===== src/rtl/axicb_pkg.sv =====
// Shared types and helpers for the crossbar write-data scheduler.
package axicb_pkg;

    typedef enum logic [1:0] {
        IDLE  = 2'd0,
        ROUTE = 2'd1,
        DRAIN = 2'd2
    } wsched_state_e;

    // Attribute FIFO depth: next power of two of the outstanding limit, at least 2.
    function automatic int unsigned wdata_fifo_depth(input int unsigned ostd_num);
        int unsigned n;
        n = (ostd_num < 32'd2) ? 32'd2 : ostd_num;
        return 32'd1 << $clog2(n);
    endfunction

endpackage


===== src/rtl/axicb_scfifo.sv =====
// Single-clock register-file FIFO with registered full/empty flags.
module axicb_scfifo #(
    parameter int unsigned DEPTH      = 4,
    parameter int unsigned DATA_WIDTH = 8
) (
    input  logic                  aclk,
    input  logic                  aresetn,
    input  logic                  srst,
    input  logic                  push,
    input  logic [DATA_WIDTH-1:0] data_in,
    input  logic                  pull,
    output logic [DATA_WIDTH-1:0] data_out,
    output logic                  full,
    output logic                  empty
);

    localparam int unsigned ADDR_W = (DEPTH > 1) ? $clog2(DEPTH) : 1;
    localparam int unsigned CNT_W  = ADDR_W + 1;

    logic [DATA_WIDTH-1:0] mem [DEPTH];
    logic [ADDR_W-1:0]     wr_ptr;
    logic [ADDR_W-1:0]     rd_ptr;
    logic [CNT_W-1:0]      count;
    logic [CNT_W-1:0]      count_n;
    logic                  push_ok;
    logic                  pull_ok;

    assign push_ok  = push & ~full;
    assign pull_ok  = pull & ~empty;
    assign data_out = mem[rd_ptr];

    always_comb begin
        count_n = count;
        case ({push_ok, pull_ok})
            2'b10:   count_n = count + CNT_W'(1);
            2'b01:   count_n = count - CNT_W'(1);
            default: count_n = count;
        endcase
    end

    always_ff @(posedge aclk or negedge aresetn) begin
        if (!aresetn) begin
            wr_ptr <= '0;
            rd_ptr <= '0;
            count  <= '0;
            full   <= 1'b0;
            empty  <= 1'b1;
        end else if (srst) begin
            wr_ptr <= '0;
            rd_ptr <= '0;
            count  <= '0;
            full   <= 1'b0;
            empty  <= 1'b1;
        end else begin
            if (push_ok) wr_ptr <= wr_ptr + ADDR_W'(1);
            if (pull_ok) rd_ptr <= rd_ptr + ADDR_W'(1);
            count <= count_n;
            full  <= (count_n == CNT_W'(DEPTH));
            empty <= (count_n == '0);
        end
    end

    // Storage needs no reset; occupancy is tracked by the pointers.
    always_ff @(posedge aclk) begin
        if (push_ok) mem[wr_ptr] <= data_in;
    end

endmodule


===== src/rtl/axicb_wdata_sched.sv =====
// Write-data scheduler: steers each W burst to the slave granted the matching AW,
// draining misrouted bursts locally and flagging beat-count mismatches.
module axicb_wdata_sched
    import axicb_pkg::*;
#(
    parameter int unsigned SLV_NB          = 4,
    parameter int unsigned MST_OSTDREQ_NUM = 4
) (
    input  logic              aclk,
    input  logic              srst,
    input  logic              aw_valid,
    input  logic              aw_ready,
    output logic              aw_full,
    input  logic [SLV_NB-1:0] aw_ix,
    input  logic              aw_mr,
    input  logic [7:0]        aw_len,
    input  logic              w_valid,
    input  logic              w_last,
    output logic              w_ready,
    output logic [SLV_NB-1:0] s_wvalid,
    input  logic [SLV_NB-1:0] s_wready,
    output logic [SLV_NB-1:0] w_grant,
    output logic              mr_wdone,
    output logic              len_err
);

    localparam int unsigned FIFO_DEPTH = wdata_fifo_depth(MST_OSTDREQ_NUM);
    localparam int unsigned ATTR_W     = 8 + SLV_NB + 1;

    wsched_state_e     state_q, state_n;
    logic [SLV_NB-1:0] cur_ix_q, cur_ix_n;
    logic [7:0]        cur_len_q, cur_len_n;
    logic [7:0]        beat_cnt_q, beat_cnt_n;
    logic              len_err_q, len_err_n;
    logic              mr_wdone_q, mr_wdone_n;

    logic              push;
    logic              pop;
    logic              beat;
    logic              fifo_full;
    logic              fifo_empty;
    logic [ATTR_W-1:0] attr_in;
    logic [ATTR_W-1:0] attr_head;
    logic              head_mr;
    logic [SLV_NB-1:0] head_ix;
    logic [7:0]        head_len;

    // Attribute record layout: {len, ix, mr}.
    assign push     = aw_valid & aw_ready;
    assign attr_in  = {aw_len, aw_ix, aw_mr};
    assign head_mr  = attr_head[0];
    assign head_ix  = attr_head[SLV_NB:1];
    assign head_len = attr_head[ATTR_W-1 -: 8];

    assign aw_full  = fifo_full;
    assign mr_wdone = mr_wdone_q;
    assign len_err  = len_err_q;

    axicb_scfifo #(
        .DEPTH      (FIFO_DEPTH),
        .DATA_WIDTH (ATTR_W)
    ) u_attr_fifo (
        .aclk     (aclk),
        .aresetn  (1'b1),
        .srst     (srst),
        .push     (push),
        .data_in  (attr_in),
        .pull     (pop),
        .data_out (attr_head),
        .full     (fifo_full),
        .empty    (fifo_empty)
    );

    // Next-state, steering and end-of-burst bookkeeping.
    always_comb begin
        state_n    = state_q;
        cur_ix_n   = cur_ix_q;
        cur_len_n  = cur_len_q;
        beat_cnt_n = beat_cnt_q;
        len_err_n  = 1'b0;
        mr_wdone_n = 1'b0;
        pop        = 1'b0;
        w_ready    = 1'b0;
        s_wvalid   = '0;
        w_grant    = '0;

        case (state_q)
            ROUTE: begin
                w_grant  = cur_ix_q;
                s_wvalid = cur_ix_q & {SLV_NB{w_valid}};
                w_ready  = |(cur_ix_q & s_wready);
            end
            DRAIN: begin
                w_ready = 1'b1;
            end
            default: begin
            end
        endcase

        beat = w_valid & w_ready;

        if (state_q == IDLE) begin
            pop = ~fifo_empty;
        end else if (beat) begin
            beat_cnt_n = (beat_cnt_q == 8'hFF) ? beat_cnt_q : beat_cnt_q + 8'd1;
            if (w_last) begin
                len_err_n  = (beat_cnt_q != cur_len_q);
                mr_wdone_n = (state_q == DRAIN);
                pop        = ~fifo_empty;
                state_n    = IDLE;
            end
        end

        // Loading the next head overrides the return to IDLE, so bursts chain without a bubble.
        if (pop) begin
            cur_ix_n   = head_ix;
            cur_len_n  = head_len;
            beat_cnt_n = '0;
            state_n    = head_mr ? DRAIN : ROUTE;
        end
    end

    always_ff @(posedge aclk) begin
        if (srst) begin
            state_q    <= IDLE;
            cur_ix_q   <= '0;
            cur_len_q  <= '0;
            beat_cnt_q <= '0;
            len_err_q  <= 1'b0;
            mr_wdone_q <= 1'b0;
        end else begin
            state_q    <= state_n;
            cur_ix_q   <= cur_ix_n;
            cur_len_q  <= cur_len_n;
            beat_cnt_q <= beat_cnt_n;
            len_err_q  <= len_err_n;
            mr_wdone_q <= mr_wdone_n;
        end
    end

    // Upstream must hold off AW while full; such a push would be dropped.
    always_ff @(posedge aclk) begin
        if (!srst) begin
            assert (!(push && fifo_full))
                else $error("axicb_wdata_sched: AW pushed while attribute FIFO full");
        end
    end

endmodule


===== config.mk =====
export PLATFORM = asap7
export DESIGN_NAME = axicb_wdata_sched
export DESIGN_NICKNAME = d
export VERILOG_FILES = /design/src/rtl/axicb_pkg.sv /design/src/rtl/axicb_scfifo.sv /design/src/rtl/axicb_wdata_sched.sv
export SDC_FILE = /design/constraint.sdc
export NUM_CORES = 1
export LEC_CHECK = 0
export ABC_CLOCK_PERIOD_IN_PS = 830
export BUFFER_PORTS_ARGS = -buffer_cell BUFx2_ASAP7_75t_R
export CORE_UTILIZATION = 55
export CORNER = TC
export DETAILED_ROUTE_END_ITERATION = 8
export GPL_ROUTABILITY_DRIVEN = 0
export MAX_ROUTING_LAYER = M5
export PLACE_DENSITY_LB_ADDON = 0.15
export SLEW_MARGIN = 20
export SYNTH_ARGS = -nofsm -noshare
export SYNTH_HDL_FRONTEND = slang
export SYNTH_HIERARCHICAL = 1
export SYNTH_MINIMUM_KEEP_SIZE = 0
export SYNTH_SLANG_ARGS = --single-unit

===== constraint.sdc =====
# times in ps, capacitances in fF
create_clock -name aclk -period 830 [get_ports aclk]
set_input_delay 124.5 -clock aclk [delete_from_list [all_inputs] [get_ports aclk]]
set_output_delay 124.5 -clock aclk [all_outputs]
set_load 1 [all_outputs]

===== asap7_excerpts/config.mk =====
# From asap7/config.mk (excerpt)
# A value set with ?= is a default, which the design's own settings replace.
export DONT_USE_CELLS          = *x1p*_ASAP7* *xp*_ASAP7*
export DONT_USE_CELLS          += SDF* ICG*
export PLACE_DENSITY ?= 0.60
export MIN_ROUTING_LAYER       ?= M2
export MIN_CLK_ROUTING_LAYER   ?= M4
export MAX_ROUTING_LAYER       ?= M7

===== asap7_excerpts/tech.lef =====
# From asap7/lef/asap7_tech_1x_201209.lef (excerpt)
LAYER M2
  TYPE ROUTING ;
  DIRECTION HORIZONTAL ;
  WIDTH 0.018 ;
  PITCH 0.045 0.036 ;
END M2
LAYER M3
  TYPE ROUTING ;
  DIRECTION VERTICAL ;
  PITCH 0.036 ;
  WIDTH 0.018 ;
END M3
LAYER M4
  TYPE ROUTING ;
  DIRECTION HORIZONTAL ;
  PITCH 0.048 ;
  WIDTH 0.024 ;
END M4
LAYER M5
  TYPE ROUTING ;
  DIRECTION VERTICAL ;
  PITCH 0.048 ;
  WIDTH 0.024 ;
END M5
LAYER M6
  TYPE ROUTING ;
  DIRECTION HORIZONTAL ;
  PITCH 0.064 ;
  WIDTH 0.032 ;
END M6
LAYER M7
  TYPE ROUTING ;
  DIRECTION VERTICAL ;
  PITCH 0.064 ;
  WIDTH 0.032 ;
  TYPE ROUTING ;
  DIRECTION VERTICAL ;
END M7
# From asap7/lef/asap7sc7p5t_28_R_1x_220121a.lef (excerpt)
SITE asap7sc7p5t
  CLASS CORE ;
  SIZE 0.054 BY 0.270 ;
END asap7sc7p5t

===== asap7_excerpts/setRC.tcl =====
# From asap7/setRC.tcl (excerpt)
# Resistance in kohm and capacitance in fF, per um of wire. Final timing uses extracted values instead.
set_layer_rc -layer M2 -resistance 4.62311E-02 -capacitance 1.84542E-01
set_layer_rc -layer M3 -resistance 3.63251E-02 -capacitance 1.53955E-01
set_layer_rc -layer M4 -resistance 2.03083E-02 -capacitance 1.89434E-01
set_layer_rc -layer M5 -resistance 1.93005E-02 -capacitance 1.71593E-01
set_layer_rc -layer M6 -resistance 1.18619E-02 -capacitance 1.76146E-01
set_layer_rc -layer M7 -resistance 1.25311E-02 -capacitance 1.47030E-01
set_wire_rc -signal -resistance 3.23151E-02 -capacitance 1.73323E-01
set_wire_rc -clock -resistance 5.13971E-02 -capacitance 1.44549E-01

===== asap7_excerpts/cells.lib =====
/* An excerpt, not the whole library; the values are those that the flow read. Cells: for some kinds
   of gate, the type with the most instances after synthesis of run 1. It also covers part of the
   worst setup path after layout of run 1. Delay tables are given for some arcs of that path, cut to
   the rows and columns near its slews and loads. All files have the units and conditions of the
   first. Other cells, attributes and tables are omitted. */
/* asap7/lib/NLDM/asap7sc7p5t_AO_RVT_TT_nldm_211120.lib.gz */
library (asap7sc7p5t_AO_RVT_TT_nldm_211120) {
  delay_model : table_lookup;
  capacitive_load_unit (1,ff);
  leakage_power_unit : "1pW";
  time_unit : "1ps";
  voltage_unit : "1V";
  input_threshold_pct_fall : 50;
  input_threshold_pct_rise : 50;
  nom_temperature : 25;
  nom_voltage : 0.7;
  output_threshold_pct_fall : 50;
  output_threshold_pct_rise : 50;
  slew_lower_threshold_pct_fall : 10;
  slew_lower_threshold_pct_rise : 10;
  slew_upper_threshold_pct_fall : 90;
  slew_upper_threshold_pct_rise : 90;
  operating_conditions (PVT_0P7V_25C) {
    process : 1;
    temperature : 25;
    voltage : 0.7;
  }
  cell (AO21x1_ASAP7_75t_R) {
    area : 0.08748;
    leakage_power () {
      value : 121.333;
    }
    pin (Y) {
      direction : output;
      function : "(A1 * A2) + (B)";
      max_capacitance : 46.08;
    }
    pin (A1) {
      direction : input;
      capacitance : 0.556025;
    }
    pin (A2) {
      direction : input;
      capacitance : 0.57002;
    }
    pin (B) {
      direction : input;
      capacitance : 0.570737;
    }
  }
}
/* asap7/lib/NLDM/asap7sc7p5t_INVBUF_RVT_TT_nldm_220122.lib.gz */
library (asap7sc7p5t_INVBUF_RVT_TT_nldm_211120) {
  lu_table_template (delay_template_7x7_x1) {
    variable_1 : input_net_transition;
    variable_2 : total_output_net_capacitance;
  }
  cell (BUFx2_ASAP7_75t_R) {
    area : 0.0729;
    pin (Y) {
      direction : output;
      function : "A";
      max_capacitance : 92.16;
      timing () {
        related_pin : "A";
        timing_sense : positive_unate;
        timing_type : combinational;
        cell_fall (delay_template_7x7_x1) {
          index_1 ("5, 10");
          index_2 ("1.44, 2.88");
          values ( \
            "18.469, 21.5177", \
            "20.1543, 23.2247" \
          );
        }
      }
    }
    pin (A) {
      direction : input;
      capacitance : 0.534279;
    }
  }
  cell (INVx1_ASAP7_75t_R) {
    area : 0.04374;
    leakage_power () {
      value : 51.1588;
    }
    pin (Y) {
      direction : output;
      function : "!A";
      max_capacitance : 46.08;
    }
    pin (A) {
      direction : input;
      capacitance : 0.619928;
    }
  }
  cell (INVx2_ASAP7_75t_R) {
    area : 0.05832;
    pin (Y) {
      direction : output;
      function : "!A";
      max_capacitance : 92.16;
      timing () {
        related_pin : "A";
        timing_sense : negative_unate;
        timing_type : combinational;
        cell_fall (delay_template_7x7_x1) {
          index_1 ("160, 320");
          index_2 ("2.88, 5.76, 11.52");
          values ( \
            "30.1373, 43.4081, 62.7872", \
            "38.9331, 57.5861, 84.5454" \
          );
        }
      }
    }
    pin (A) {
      direction : input;
      capacitance : 1.19281;
    }
  }
}
/* asap7/lib/NLDM/asap7sc7p5t_OA_RVT_TT_nldm_211120.lib.gz */
library (asap7sc7p5t_OA_RVT_TT_nldm_211120) {
  lu_table_template (delay_template_7x7_x1) {
    variable_1 : input_net_transition;
    variable_2 : total_output_net_capacitance;
  }
  cell (OAI21x1_ASAP7_75t_R) {
    area : 0.11664;
    pin (Y) {
      direction : output;
      function : "(!A1 * !A2) + (!B)";
      max_capacitance : 46.08;
      timing () {
        related_pin : "A1";
        timing_sense : negative_unate;
        timing_type : combinational;
        cell_rise (delay_template_7x7_x1) {
          index_1 ("10, 20");
          index_2 ("5.76, 11.52, 23.04");
          values ( \
            "31.5702, 53.9106, 98.4307", \
            "34.8714, 57.1136, 101.681" \
          );
        }
      }
    }
    pin (A1) {
      direction : input;
      capacitance : 1.1124;
    }
    pin (A2) {
      direction : input;
      capacitance : 0.952497;
    }
    pin (B) {
      direction : input;
      capacitance : 1.25069;
    }
  }
}
/* asap7/lib/NLDM/asap7sc7p5t_SEQ_RVT_TT_nldm_220123.lib */
library (asap7sc7p5t_SEQ_RVT_TT_nldm_220123) {
  cell (DFFHQNx1_ASAP7_75t_R) {
    area : 0.2916;
    leakage_power () {
      value : 229.737;
    }
    pin (QN) {
      direction : output;
      function : "IQN";
      max_capacitance : 46.08;
    }
    pin (CLK) {
      direction : input;
      capacitance : 0.474736;
    }
    pin (D) {
      direction : input;
      capacitance : 0.558822;
    }
    ff (IQN,IQNN) {
      clocked_on : "CLK";
      next_state : "!D";
    }
  }
}
/* asap7/lib/NLDM/asap7sc7p5t_SIMPLE_RVT_TT_nldm_211120.lib.gz */
library (asap7sc7p5t_SIMPLE_RVT_TT_nldm_211120) {
  lu_table_template (delay_template_7x7_x1) {
    variable_1 : input_net_transition;
    variable_2 : total_output_net_capacitance;
  }
  cell (NAND2x1_ASAP7_75t_R) {
    area : 0.08748;
    pin (Y) {
      direction : output;
      function : "(!A) + (!B)";
      max_capacitance : 46.08;
      timing () {
        related_pin : "B";
        timing_sense : negative_unate;
        timing_type : combinational;
        cell_rise (delay_template_7x7_x1) {
          index_1 ("40, 80");
          index_2 ("1.44, 2.88, 5.76, 11.52");
          values ( \
            "22.5123, 29.8862, 41.8162, 64.6018", \
            "30.6965, 40.686, 55.8825, 79.3889" \
          );
        }
      }
    }
    pin (A) {
      direction : input;
      capacitance : 0.990183;
    }
    pin (B) {
      direction : input;
      capacitance : 0.990331;
    }
  }
  cell (NOR2x1_ASAP7_75t_R) {
    area : 0.08748;
    leakage_power () {
      value : 82.0628;
    }
    pin (Y) {
      direction : output;
      function : "(!A * !B)";
      max_capacitance : 46.08;
    }
    pin (A) {
      direction : input;
      capacitance : 1.00136;
    }
    pin (B) {
      direction : input;
      capacitance : 1.01718;
    }
  }
}

== Word-level counts from Yosys, hierarchy flattened ==
Memory sizes are Yosys's and may differ from the RTL's. A register that Yosys moved wholly into a read port is not among the register bits.
Cells that the tools add are included.
Word-level totals
  memories: 1
  bits in writable memories: 52
  register bits: 33
  input bits: 23
  output and inout bits: 12
  word-level logic and storage cells: 62
Operators by class
  add/subtract/negate cells: 5
  eq/ne operators: 8
  mux-type cells: 16
  bitwise operators: 12
  reductions and logical operators: 9
Memories
  u_attr_fifo.mem: words 4, bits a word 13, read ports 1, clocked after memory_dff 1, wr ports 1, line axicb_scfifo.sv:20  | logic [DATA_WIDTH-1:0] mem [DEPTH];
Operators with widths (number)
  2-bit 2-to-1 mux: 7
  8-bit by 1-bit adder with 8-bit output (second input constant): 1
  4-bit AND: 2
  8-bit equality test (second input constant): 1
  4-bit 2-to-1 mux: 2
  8-bit inequality test: 1
  4-bit OR reduction: 2
  1-bit inverter: 6
  3-bit case mux with 2 select lines: 1
  3-bit AND reduction: 2
  1-bit 2-to-1 mux: 5
  2-bit by 1-bit adder with 2-bit output (second input constant): 2
  1-bit AND: 4
  2-bit by 1-bit equality test with 1-bit output (second input constant): 2
  2-bit equality test (second input constant): 2
  2-bit nonzero test: 2
  3-bit by 1-bit adder with 3-bit output (second input constant): 1
  3-bit equality test (second input constant): 1
  3-bit zero test: 1
  3-bit by 1-bit subtractor with 3-bit output (second input constant): 1
  2-bit zero test: 1
  2-bit by 1-bit inequality test with 1-bit output (second input constant): 1
  1-bit case mux with 2 select lines: 1
  2-bit OR reduction: 1

== Logic depth before layout (Yosys ltp) ==
Gate-level depths: netlist of run 1.
  depth in word-level cells: 10
  depth in mapped cells: 10
  gate-level depth less buffers: 9

== By module ==
Netlist of run 1, hierarchy kept.
By module, submodules not included
  axicb_scfifo: times used 1, cells an instance 327, area an instance 42.574 sq um
  axicb_wdata_sched: times used 1, cells an instance 140, area an instance 18.035 sq um

== Least setup slack after synthesis of run 1 ==
Ideal clock, no wire load.
  kind: in2reg
  from: in s_wready[3]
  to: reg u_attr_fifo.count[0]
  arrival: 381.2 ps
  stages on the path: 9
  buffers on the path: 1
  library setup time: 18.7 ps
  required time: 811.3 ps
  path slack: 430.1 ps
  path through: AO22x1 -> OA211x2 -> OAI21x1 -> BUFx6f -> INVx2 -> NAND2x1 -> XNOR2x2 -> XNOR2x2 -> AND2x2
On the way
  cells in the longest elaborated chain, start to end: 9
RTL lines
  start, declared: line axicb_wdata_sched.sv:21  | input logic [SLV_NB-1:0] s_wready,
  4-bit AND (*): line axicb_wdata_sched.sv:91  | w_ready = |(cur_ix_q & s_wready);
  4-bit OR reduction (*): line axicb_wdata_sched.sv:91
  1-bit case mux with 2 select lines (*): line axicb_wdata_sched.sv:87  | case (state_q)
  1-bit AND (*): line axicb_wdata_sched.sv:100  | beat = w_valid & w_ready;
  1-bit 2-to-1 mux (*): line axicb_wdata_sched.sv:104  | end else if (beat) begin
  1-bit 2-to-1 mux (*): line axicb_wdata_sched.sv:102  | if (state_q == IDLE) begin
  named net pop: line axicb_wdata_sched.sv:38  | logic pop;
  1-bit AND (*): line axicb_scfifo.sv:29  | assign pull_ok = pull & ~empty;
  2-bit by 1-bit equality test with 1-bit output / 2-bit equality test (equally long branches): line axicb_scfifo.sv:34  | case ({push_ok, pull_ok})
  3-bit case mux with 2 select lines (*): line axicb_scfifo.sv:34
  end signal, assigned: line axicb_scfifo.sv:57  | count <= count_n;
  end, declared: line axicb_scfifo.sv:23  | logic [CNT_W-1:0] count;
The timed path passes the listed nets; every way through them passes the cells marked *.
A chain may end at the register's enable or synchronous reset.

== Worst setup path in the final report of run 1 ==
  from: in w_valid
  to: reg u_attr_fifo.count[0]
On the way
  cells in the longest elaborated chain, start to end: 6
RTL lines
  start, declared: line axicb_wdata_sched.sv:17  | input logic w_valid,
  1-bit AND (*): line axicb_wdata_sched.sv:100
  1-bit 2-to-1 mux (*): line axicb_wdata_sched.sv:104
  1-bit 2-to-1 mux (*): line axicb_wdata_sched.sv:102
  named net pop: line axicb_wdata_sched.sv:38
  1-bit AND (*): line axicb_scfifo.sv:29
  2-bit by 1-bit equality test with 1-bit output / 2-bit equality test (equally long branches): line axicb_scfifo.sv:34
  3-bit case mux with 2 select lines (*): line axicb_scfifo.sv:34
Marks and branches as above.

== The excerpt's cells in the synthesized netlist of run 1 ==
Instances and area
  DFFHQNx1: number 76, total area 22.162 sq um
  INVx1: number 55, total area 2.406 sq um
  NOR2x1: number 54, total area 4.724 sq um
  AO21x1: number 51, total area 4.461 sq um
  NAND2x1: number 40, total area 3.499 sq um
  BUFx2: number 8, total area 0.583 sq um
  OAI21x1: number 6, total area 0.700 sq um
  INVx2: number 2, total area 0.117 sq um
  types not in the excerpt (28): number 175, total area 21.957 sq um
  all cells: number 467, total area 60.609 sq um

== Cell delays on the worst setup path of the routed design of run 1 ==
Extracted parasitics: loads include the wires, and delays are computed at the effective capacitance, not at the whole load.
Launch
  kind: in2reg
  input arrival: 124.5 ps
Arcs
  BUFx2: pins A -> Y, edges fall -> fall, input wire delay 0.0 ps, input slew 0.1 ps, fanout 3, output load 1.73 fF, cell delay 17.4 ps, output arrival 141.9 ps
  AND2x2: pins A -> Y, edges fall -> fall, input wire delay 0.1 ps, input slew 10.7 ps, fanout 6, output load 3.84 fF, cell delay 26.6 ps, output arrival 168.7 ps
  OA211x2: pins B -> Y, edges fall -> fall, input wire delay 0.7 ps, input slew 18.7 ps, fanout 1, output load 1.22 fF, cell delay 39.0 ps, output arrival 208.4 ps
  OAI21x1: pins A1 -> Y, edges fall -> rise, input wire delay 0.1 ps, input slew 15.1 ps, fanout 24, output load 20.11 fF, cell delay 85.9 ps, output arrival 294.4 ps
  INVx2: pins A -> Y, edges rise -> fall, input wire delay 3.0 ps, input slew 189.3 ps, fanout 9, output load 6.45 fF, cell delay 48.3 ps, output arrival 345.7 ps
  NAND2x1: pins B -> Y, edges fall -> rise, input wire delay 0.5 ps, input slew 59.9 ps, fanout 6, output load 5.00 fF, cell delay 44.8 ps, output arrival 390.9 ps
  XNOR2x2: pins B -> Y, edges rise -> fall, input wire delay 0.9 ps, input slew 58.8 ps, fanout 3, output load 2.79 fF, cell delay 48.1 ps, output arrival 440.0 ps
  XNOR2x2: pins B -> Y, edges fall -> rise, input wire delay 0.1 ps, input slew 17.1 ps, fanout 1, output load 0.65 fF, cell delay 30.1 ps, output arrival 470.2 ps
  AND2x2: pins B -> Y, edges rise -> rise, input wire delay 0.1 ps, input slew 9.5 ps, fanout 1, output load 0.59 fF, cell delay 18.8 ps, output arrival 489.0 ps
At the end point
  arrival: 489.0 ps
  required time: 879.6 ps
  path slack: 390.6 ps

==> results of run 1 <==
==> worst max path at each step <==
stage	cells after the start	to	startpoint	slack, ps
after detailed placement	9	u_attr_fifo/count[0]	w_valid	323
final	9	u_attr_fifo/count[0]	w_valid	391
after global placement	9	u_attr_fifo/count[0]	w_valid	329
after global routing	9	u_attr_fifo/count[0]	cur_ix_q[1]	373
after CTS	9	u_attr_fifo/count[0]	cur_ix_q[2]	391
after floorplan	9	u_attr_fifo/count[0]	s_wready[3]	430
==> final cells by class <==
cell class	count	area (µm²)	share of cell area [%]
clock inverters	2	0.146	0.224
tie cells	18	0.787	1.21
flip-flops and latches	85	25.6	39.3
repair buffers	37	2.86	4.40
well taps	76	2.22	3.41
clock buffers	14	1.46	2.24
multi-input cells	298	29.5	45.3
inverters	57	2.52	3.88
==> sequential cells by signal (all words and copies together) (netlist names) <==
name                count
mr_wdone                1
len_err                 1
u_attr_fifo/mem        52
u_attr_fifo/count       3
u_attr_fifo/full        1
u_attr_fifo/wr_ptr      2
u_attr_fifo/empty       1
state_q                 2
beat_cnt_q              8
u_attr_fifo/rd_ptr      2
cur_ix_q                4
cur_len_q               8
==> worst max-delay path, cell delays in order <==
cell and delay (ps):
BUFx2 17, AND2x2 27, OA211x2 39, OAI21x1 86, INVx2 48, NAND2x1 45, XNOR2x2 48, XNOR2x2 30
AND2x2 19
==> cell usage after synthesis, types with 2 or more instances <==
cell type	count
AND2x2	10
AND2x4	2
AND3x1	13
AND3x2	4
AND4x1	6
AO21x1	51
AO21x2	18
AO22x1	2
AOI21x1	3
BUFx12f	3
BUFx2	8
BUFx3	7
BUFx6f	6
DFFASRHQNx1	9
DFFHQNx1	76
INVx1	55
INVx2	2
NAND2x1	40
NOR2x1	54
OA211x2	28
OA21x2	22
OAI21x1	6
OR2x2	6
OR3x1	9
OR4x1	4
OR5x1	2
TIEHIx1	2
XNOR2x2	4
XOR2x2	8
==> layer usage <==
layer  vias up  share of wire, %  track usage, %
M3         112                47            15.3
M4          27               5.3            2.20
M5           0               2.8            2.82
M2        1995                45            18.4
M6           0                 0               -
M7           -                 0               -
M1        1601                 -               -
==> kinds of logic (layout without fill, tap and decap cells) <==
group / count (synthesis) / in the layout / share of synthesized area (%)
buffers and inverters: 82 / 110 / 9.07
flip-flops: 85 / 85 / 42.2
other: 2 / 18 / 0.144
AO/OA/AOI/OAI: 133 / 133 / 22.4
XOR/XNOR: 13 / 13 / 3.46
AND/OR/NAND/NOR: 152 / 152 / 22.7
==> power by group through the flow <==
stage | combinational, mW | sequential [mW] | clock (mW)
6_report | 0.0874 | 0.177 | 0.0710
2_1_floorplan | 0.0811 | 0.180 | 0
3_5_place_dp | 0.0867 | 0.182 | 0
3_3_place_gp | 0.0859 | 0.182 | 0
4_1_cts | 0.0872 | 0.177 | 0.0718
5_1_grt | 0.0927 | 0.178 | 0.0753
==> cells in the final DEF (no fill, tap or decap), types with 8 or more instances in the layout <==
cell type	n
XOR2x2	8
BUFx2	44
NOR2x1	54
OR3x1	9
DFFHQNx1	76
OA21x2	22
AO21x1	51
NAND2x1	40
AND2x2	10
TIEHIx1	18
AO21x2	18
AND3x1	13
OA211x2	28
DFFASRHQNx1	9
INVx1	55
==> stage by stage <==
| step | util (%) | instances | instance area, µm² |
|---|---|---|---|
| after global placement | 59.0 | 569 | 63.1 |
| after CTS | 60.5 | 585 | 64.7 |
| after global routing | 60.8 | 587 | 65.0 |
| after floorplan | - | 483 | 61.3 |
| final | 60.8 | 587 | 65.0 |
| after detailed placement | 59.0 | 569 | 63.1 |
==> results by group, run 1 <==
Yosys
  – Area contributors post-synth: DFFHQNx1, NOR2x1, AO21x1, NAND2x1, DFFASRHQNx1
  – Top FF cell, synth: DFFHQNx1
  – Synth area leader: DFFHQNx1
  – Area share of the largest cell type after synthesis: 36.6%
  – Avg Inst Size Synth: 0.130 µm²
  – Cell count after synthesis: 467
  – Ys Warns: 33
  – Sequential area share after synthesis: 42.2%
  – Post-synth ARST share: 10.6%
  – Synthesized cell area: 60.6 µm²
  – Flops & latches, synth: 85
  – Yosys cell types: 36

Clock tree
  – CTS tree: done
  – Clk slew on worst S/H paths: 39 ps
  – H-tree depth: 3
  – Sink Count: 85
  – Setup Buffers After CTS: 0
  – Resized Gates After CTS: 0
  – Clock buffer depth: 2
  – CTS buffer count: 9
  – Clock insertion delay at the later pin of the skew report: 67 ps
  – Root Driver: BUFx2
  – Cts hold-fix bufs: 0

Power
  – Psw: 0.0968 mW
  – Peak supply drop: 1680 µV
  – Flop pwr share: 52.7%
  – Switching share of power: 28.9%
  – Combinational cell fraction of total power: 26.1%
  – Leakage: 54.8 nW
  – Clock network fraction of total power: 21.2%
  – Total Power: 0.335 mW
  – Pint: 0.238 mW
  – PwrDens: 5150 nW/µm²

Layout
  – Final #Nets: 529
  – Antenna Cells: 0
  – Area grow syn2layout: 7.26%
  – Share of layout cells above drive strength 1: 30.9%
  – Fill cells: 608

Worst setup path
  – Worst setup SP type: primary input
  – FF-to-FF path depth: 9
  – Worst path arrival time: 489 ps
  – Worst r2r src: cur_ix_q[2]
  – Crit path max fanout: 24
  – Critical path capture point type: register
  – Worst path required time: 880 ps
  – R2R Path End: u_attr_fifo/count[0]
  – Crit Path Class: primary input to register
  – FF-to-FF setup slack: 391 ps

Detailed routing
  – DR WL/cell: 1.57 µm
  – Via density: 6.36
  – WL M2: 411 µm
  – Drt drc: 0
  – Wire length on M3: 434 µm
  – Routed WL: 921 µm
  – M4 wire length: 49 µm
  – Routed Antenna Nets: 0
  – Vias: 3735
  – First drt pass iteration count: 4
  – 1st-iter DRT viols: 109

Global routing
  – Number of global-route vias before repair: 3601
  – Total global routing track utilization: 10.3%
  – Overflow after GRT: 0
  – Largest net degree at the start of global routing: 55
  – Global-route wire length before repair: 1.58 mm

STA
  – Period utilization: 52.9%
  – Final clock skew: 6.24 ps
  – Max_slew headroom: 24.7%
  – Finish-stage setup viols: 0
  – Final WS setup: 391 ps
  – Least-Margin Pin Slew: 241 ps
  – Final hold vios: 0
  – Final Slew Violations: 0
  – Final setup TNS: 0 ps
  – Final Hold Slack: 65.2 ps
  – RSZ-0062 raised after global routing: false
  – Minimum clock period: 439 ps
  – Peak Freq: 2.28 GHz

Die
  – Core area: 107 µm²
  – Die ar.: 156 µm²
  – Initial Util: 56.7%
  – IO Count: 35
  – FP Rows: 38
  – Die Ht: 12.5 µm
  – Die Span X: 12.5 µm

Hold path
  – Hold_sp: u_attr_fifo/mem[2][2]
  – Worst Hold Endpoint: u_attr_fifo/mem[2][2]
  – Hold/Removal Path Class: register to register
  – WHS Path Cells: 2

Job
  – Maxcap violations: 0

Placement
  – Port Buf Inserts: 34
  – HPWL Detailed: 625 µm
  – Dpl ws: 323 ps

Status
  – Status: completed
(Power assumes the default switching activity.)
==> inputs of run 2 (changes only) <==
ABC_CLOCK_PERIOD_IN_PS = 435   (was 830)
clock period = 435 ps   (was 830 ps; I/O delays follow)
==> run 2 against run 1 <==
  * Register-to-register slack got worse by 280 ps
  * Worst hold slack lost 47 ps
  * Core utilization increased by 0.19 points
  * Power rose by 89%
  * Critical path depth unchanged
  * Flip-flop and latch count unchanged
  * Global-route usage fell by 0.18 points
  * Via count is 0.32% higher
  * Sequential share of layout area down 0.12 points
  * Die area is the same
  * Final area increased by 0.31%
  * Clock-buffer cell count stayed put
  * Largest cell class unchanged
  * Largest power group unchanged
==> results by group, run 2 (same netlist as run 1, synthesis figures left out) <==
Clock tree
  – Cts hold-fix bufs: 0
  – Resized Gates After CTS: 0
  – Root Driver: BUFx2
  – CTS tree: done
  – H-tree depth: 3
  – Setup Buffers After CTS: 0
  – Clk slew on worst S/H paths: 41 ps
  – Clock buffer depth: 2
  – Clock insertion delay at the later pin of the skew report: 66 ps
  – CTS buffer count: 9
  – Sink Count: 85

Layout
  – Final #Nets: 533
  – Top reg by flops: u_attr_fifo/mem
  – Antenna Cells: 0
  – Largest register FFs: 52
  – Top flop regs: u_attr_fifo/mem: 52 flops, beat_cnt_q: 8 flops, cur_len_q: 8 flops
  – Final non-filler cell total: 591
  – Share of layout cells above drive strength 1: 31.5%
  – Most common library cell in the layout ignoring fill and taps: DFFHQNx1
  – Area grow syn2layout: 7.60%
  – Highest-count cells in the layout ignoring fill and taps: DFFHQNx1, INVx1, NOR2x1
  – Fill cells: 573

Worst setup path
  – Worst r2r src: cur_ix_q[2]
  – Worst setup SP type: register
  – Crit Path Class: register to register
  – R2R Path End: u_attr_fifo/count[0]
  – Worst path arrival time: 376 ps
  – FF-to-FF path depth: 9
  – Crit path max fanout: 9
  – Critical path capture point type: register
  – FF-to-FF setup slack: 108 ps
  – Worst path required time: 484 ps

Global routing
  – Overflow after GRT: 0
  – Total global routing track utilization: 10.1%
  – Number of global-route vias before repair: 3552
  – Largest net degree at the start of global routing: 55
  – Global-route wire length before repair: 1.58 mm

STA
  – Final clock skew: 5.77 ps
  – RSZ-0062 raised after global routing: false
  – Finish-stage setup viols: 0
  – Max_slew headroom: 49.0%
  – Peak Freq: 3.06 GHz
  – Least-Margin Pin Slew: 163 ps
  – Period utilization: 75.1%
  – Minimum clock period: 327 ps
  – Final WS setup: 108 ps
  – Final Slew Violations: 0
  – Final hold vios: 0
  – Final setup TNS: 0 ps

Detailed routing
  – 1st-iter DRT viols: 74
  – Vias: 3747
  – First drt pass iteration count: 4
  – DR WL/cell: 1.55 µm
  – Routed WL: 919 µm
  – Routed Antenna Nets: 0
  – Drt drc: 0
  – Via density: 6.34

Status
  – Status: completed

Hold path
  – Worst Hold Endpoint: u_attr_fifo/mem[0][8]
  – Hold/Removal Path Class: primary input to register
  – Hold_sp: aw_len[3]
  – WHS Path Cells: 2

Power
  – PwrDens: 9700 nW/µm²
  – Leakage: 55.1 nW
  – Total Power: 0.632 mW
  – Peak supply drop: 3110 µV

Die
  – Core area: 107 µm²
  – FP Rows: 38
  – Initial Util: 56.7%
  – Die ar.: 156 µm²
  – Die Ht: 12.5 µm
  – Die Span X: 12.5 µm
  – IO Count: 35

Placement
  – Dpl ws: 99.9 ps
  – HPWL Detailed: 628 µm
  – # placed instances: 575
  – Port Buf Inserts: 34

Job
  – Maxcap violations: 0
-- run 2: changes by cell type in the layout (fill, tap and decap cells not counted), sizes merged --
cell  change
BUF       +4
-- run 2: layer usage --
metal	wire [µm]	track usage (%)	vias to the layer above
M1	-	-	1608
M2	408	18.1	1999
M3	438	15.3	111
M4	53	2.41	29
M5	19	2.06	0
M6	0	-	0
M7	0	-	-
-- run 2: critical path, cell delays in order (launching register included) --
cell	delay (ps)
DFFHQNx1	57
INVx1	16
AO22x1	34
OA211x2	35
OAI21x1	18
INVx2	21
NAND2x1	32
XNOR2x2	47
XNOR2x2	30
AND2x2	19
-- run 2: worst max path at each step --
stage	from	end	slack, ps	depth (start not counted)
after floorplan	s_wready[3]	u_attr_fifo/count[0]	94	9
after global placement	w_valid	u_attr_fifo/count[0]	101	9
after detailed placement	w_valid	u_attr_fifo/count[0]	100	9
after CTS	state_q[0]	w_ready	108	4
after global routing	state_q[0]	w_ready	96	4
final	cur_ix_q[2]	u_attr_fifo/count[0]	108	9
-- run 2: report_power, final --
group          internal [mW]  switching [mW]  total, mW
Clock                 0.0523          0.0767      0.129
Combinational         0.0972          0.0695      0.167
Sequential             0.300          0.0371      0.337
Total                  0.449           0.183      0.632
-- run 2: cell type report --
cell class	instances	area, µm²	area share [%]
Clock buffer	14	1.37	2.10
Clock inverter	2	0.146	0.224
Inverter	57	2.52	3.87
Multi-Input combinational cell	298	29.5	45.2
Sequential cell	85	25.6	39.2
Tap cell	76	2.22	3.40
Tie cell	18	0.787	1.21
Timing Repair Buffer	41	3.15	4.83
-- run 2: stage by stage --
stage	area, µm²	util (%)	hold WS (ps)
after floorplan	61.3	-	60.9
final	65.2	61.0	17.9
after detailed placement	63.7	59.6	66.3
after global routing	65.2	61.0	11.0
after global placement	63.7	59.6	66.3
after CTS	65.2	61.0	14.5
==> inputs of run 3 (changes only) <==
ABC_AREA = 1   (was not set)
ABC_CLOCK_PERIOD_IN_PS = 290   (was 435)
clock period = 290 ps   (was 435 ps; I/O delays follow)
==> run 3 against run 2 <==
  * The run now ends with negative setup slack unresolved
  * Worst setup slack got worse by 110 ps
  * Flip-flop and latch count did not move
  * Final area rose by 12%
  * Clock skew fell by 1.3 ps
  * Worst hold slack got worse by 4.9 ps
  * Synthesized area rose by 5.7%
  * Combinational power rose to 3.1 times the previous value
  * First-iteration DRC count rose by 5.4%
  * Sequential share of layout area fell by 4.1 points
  * Die area rose by 4.8%
  * Non-clock buffer count rose by 42
  * Core utilization rose by 3.5 points
  * Highest routed layer unchanged
==> results by group, run 3 <==
Status
  – Status: finished with violations
  – Failing checks: negative setup slack

Power
  – Flop pwr share: 41.7%
  – Switching share of power: 33.0%
  – Pint: 0.873 mW
  – Clock network fraction of total power: 18.8%
  – Leakage: 64.9 nW
  – Psw: 0.430 mW
  – Peak supply drop: 8140 µV
  – PwrDens: 17900 nW/µm²
  – Combinational cell fraction of total power: 39.6%

Detailed routing
  – Drt drc: 0
  – Vias: 3981
  – DR WL/cell: 1.58 µm
  – Wire length on M3: 480 µm
  – 1st-iter DRT viols: 78
  – Via density: 6.19
  – Routed Antenna Nets: 0
  – M4 wire length: 55 µm
  – Routed WL: 1.02 mm
  – WL M2: 457 µm
  – First drt pass iteration count: 3

Layout
  – Fill cells: 596
  – Highest-count cells in the layout ignoring fill and taps: NAND2x1, DFFHQNx1, AO21x1
  – Top reg by flops: u_attr_fifo/mem
  – Antenna Cells: 0
  – Final #Nets: 583
  – Area grow syn2layout: 13.9%
  – Final non-filler cell total: 643
  – Most common library cell in the layout ignoring fill and taps: NAND2x1
  – Share of layout cells above drive strength 1: 36.5%
  – Final core occ: 64.5%
  – Largest register FFs: 52
  – Top flop regs: u_attr_fifo/mem: 52 flops, beat_cnt_q: 8 flops, cur_len_q: 8 flops

STA
  – Final Slew Violations: 0
  – Minimum clock period: 291 ps
  – Final Hold Slack: 13.0 ps
  – Least-Margin Pin Slew: 105 ps
  – Final setup TNS: -1.17 ps
  – Final hold vios: 0
  – Finish-stage setup viols: 1
  – Final clock skew: 4.50 ps
  – Final WS setup: -1.17 ps
  – RSZ-0062 raised after global routing: true
  – Peak Freq: 3.43 GHz
  – Max_slew headroom: 67.3%
  – Period utilization: 100%

Die
  – Die ar.: 164 µm²
  – FP Rows: 39
  – Die Ht: 12.8 µm
  – IO Count: 35
  – Core area: 113 µm²
  – Die Span X: 12.8 µm
  – Initial Util: 56.6%

Job
  – Maxcap violations: 0

Global routing
  – Number of global-route vias before repair: 3719
  – Total global routing track utilization: 10.4%
  – Global-route wire length before repair: 1.70 mm
  – Overflow after GRT: 0
  – Largest net degree at the start of global routing: 29

Placement
  – HPWL Detailed: 701 µm
  – # placed instances: 611
  – Port Buf Inserts: 34

Yosys
  – Ys Warns: 33
  – Synthesized cell area: 64.1 µm²
  – Area share of the largest cell type after synthesis: 34.6%
  – Count leader, synth: NAND2x1
  – Top cells by count, synth: NAND2x1, DFFHQNx1, AO21x1
  – Yosys cell types: 31
  – Top FF cell, synth: DFFHQNx1
  – Flops & latches, synth: 85
  – Post-synth ARST share: 10.6%
  – Synth area leader: DFFHQNx1
  – Avg Inst Size Synth: 0.135 µm²
  – Cell count after synthesis: 474
  – Sequential area share after synthesis: 39.9%
  – Area contributors post-synth: DFFHQNx1, NAND2x1, OA21x2, AO21x1, DFFASRHQNx1

Clock tree
  – CTS tree: done
  – CTS buffer count: 9
  – Clock insertion delay at the later pin of the skew report: 65 ps
  – Clk slew on worst S/H paths: 28 ps
  – Sink Count: 85
  – H-tree depth: 3
  – Root Driver: BUFx4
  – Clock buffer depth: 2

Worst setup path
  – R2R Path End: u_attr_fifo/empty
  – Critical path capture point type: register
  – CP peak stage delay: 72 ps
  – Crit path max fanout: 4
  – Worst path top cell family by delay: flip-flops
  – Worst r2r src: state_q[1]
  – FF-to-FF path depth: 9
  – Slowest CP cell: DFFHQNx2
  – CP Cell Sequence: BUFx6f -> NOR2x1 -> OAI21x1 -> OAI21x1 -> NAND2x2 -> XOR2x1 -> XOR2x2 -> OAI21x1 -> AOI21x1
  – Crit path to: u_attr_fifo/empty
  – FF-to-FF setup slack: -1 ps
  – Worst setup SP type: register
  – Most frequent CP cell: OAI21x1
  – Critical path origin: state_q[1]
  – Crit path buffers/inverters: 1
  – Worst path required time: 337 ps
  – Worst path arrival time: 339 ps
  – Crit Path Class: register to register
  – CP Depth: 9

Hold path
  – WHS Path Cells: 3
  – Hold/Removal Path Class: primary input to register
-- run 3: worst min path at each step --
stage / startpoint / to / slack [ps]
floorplan: srst / state_q[1] / 36
global placement: beat_cnt_q[7] / beat_cnt_q[7] / 64
detailed placement: u_attr_fifo/mem[3][5] / u_attr_fifo/mem[3][5] / 64
CTS: aw_len[1] / u_attr_fifo/mem[2][6] / 0.004
global route: w_last / state_q[1] / 12
finish: srst / u_attr_fifo/count[0] / 13
-- run 3: stage by stage --
stage | cell area, µm² | setup WS, ps | power [mW]
2_1_floorplan | 64.9 | -36.7 | 0.989
3_3_place_gp | 69.7 | -4.60 | 1.06
3_5_place_dp | 69.7 | -11.1 | 1.06
4_1_cts | 72.4 | -1.71 | 1.31
5_1_grt | 73.0 | -9.86 | 1.35
6_report | 73.0 | -1.17 | 1.30
-- run 3: area by class of cell --
cell class / count / area, µm² / area share [%]
flip-flops and latches: 85 / 25.6 / 35.1
tie cells: 18 / 0.787 / 1.08
inverters: 34 / 1.65 / 2.26
multi-input cells: 329 / 33.7 / 46.2
clock buffers: 11 / 1.56 / 2.14
clock inverters: 5 / 0.467 / 0.639
repair buffers: 83 / 6.91 / 9.47
well taps: 78 / 2.27 / 3.12
-- run 3: cells by family after synthesis --
logic type | after synthesis | synth area share (%)
xor gates and xnor gates | 16 | 4.03
DFF | 85 | 39.9
AOI/OAI and AO/OA | 149 | 23.2
buffers and inverters | 58 | 7.38
other | 2 | 0.137
and+or+nand+nor | 164 | 25.3
-- run 3: per-layer routing --
layer | global-route usage (%) | up-vias | part of all wire [%]
M1 | - | 1705 | -
M2 | 18.8 | 2131 | 45
M3 | 15.4 | 120 | 47
M4 | 2.19 | 25 | 5.4
M5 | 3.01 | 0 | 2.5
M6 | - | 0 | 0
M7 | - | - | 0
-- run 3: power by group through the flow --
stage                     Clock, mW  Sequential [mW]  Combinational (mW)
after global routing          0.257            0.549               0.541
after global placement            0            0.557               0.502
after CTS                     0.248            0.544               0.516
after detailed placement          0            0.558               0.506
final                         0.245            0.543               0.516
after floorplan                   0            0.557               0.432
-- run 3: worst reg2reg max path, delay by kind of cell, from the launching register on --
| kind | cells | stage delay, ps |
|---|---|---|
| buf+inv | 1 | 26 |
| simple gates | 2 | 35 |
| flops | 1 | 72 |
| compound gates | 4 | 73 |
| xor+xnor | 2 | 69 |
-- run 3: repair_timing --
action                                  4_1_cts  5_1_grt
hold endpoints to repair                     15       27
hold buffers                                  6        8
gates resized for setup                       1        1
endpoints found under the setup margin        3        4
pin swaps                                     2        2
setup buffers                                 2        0
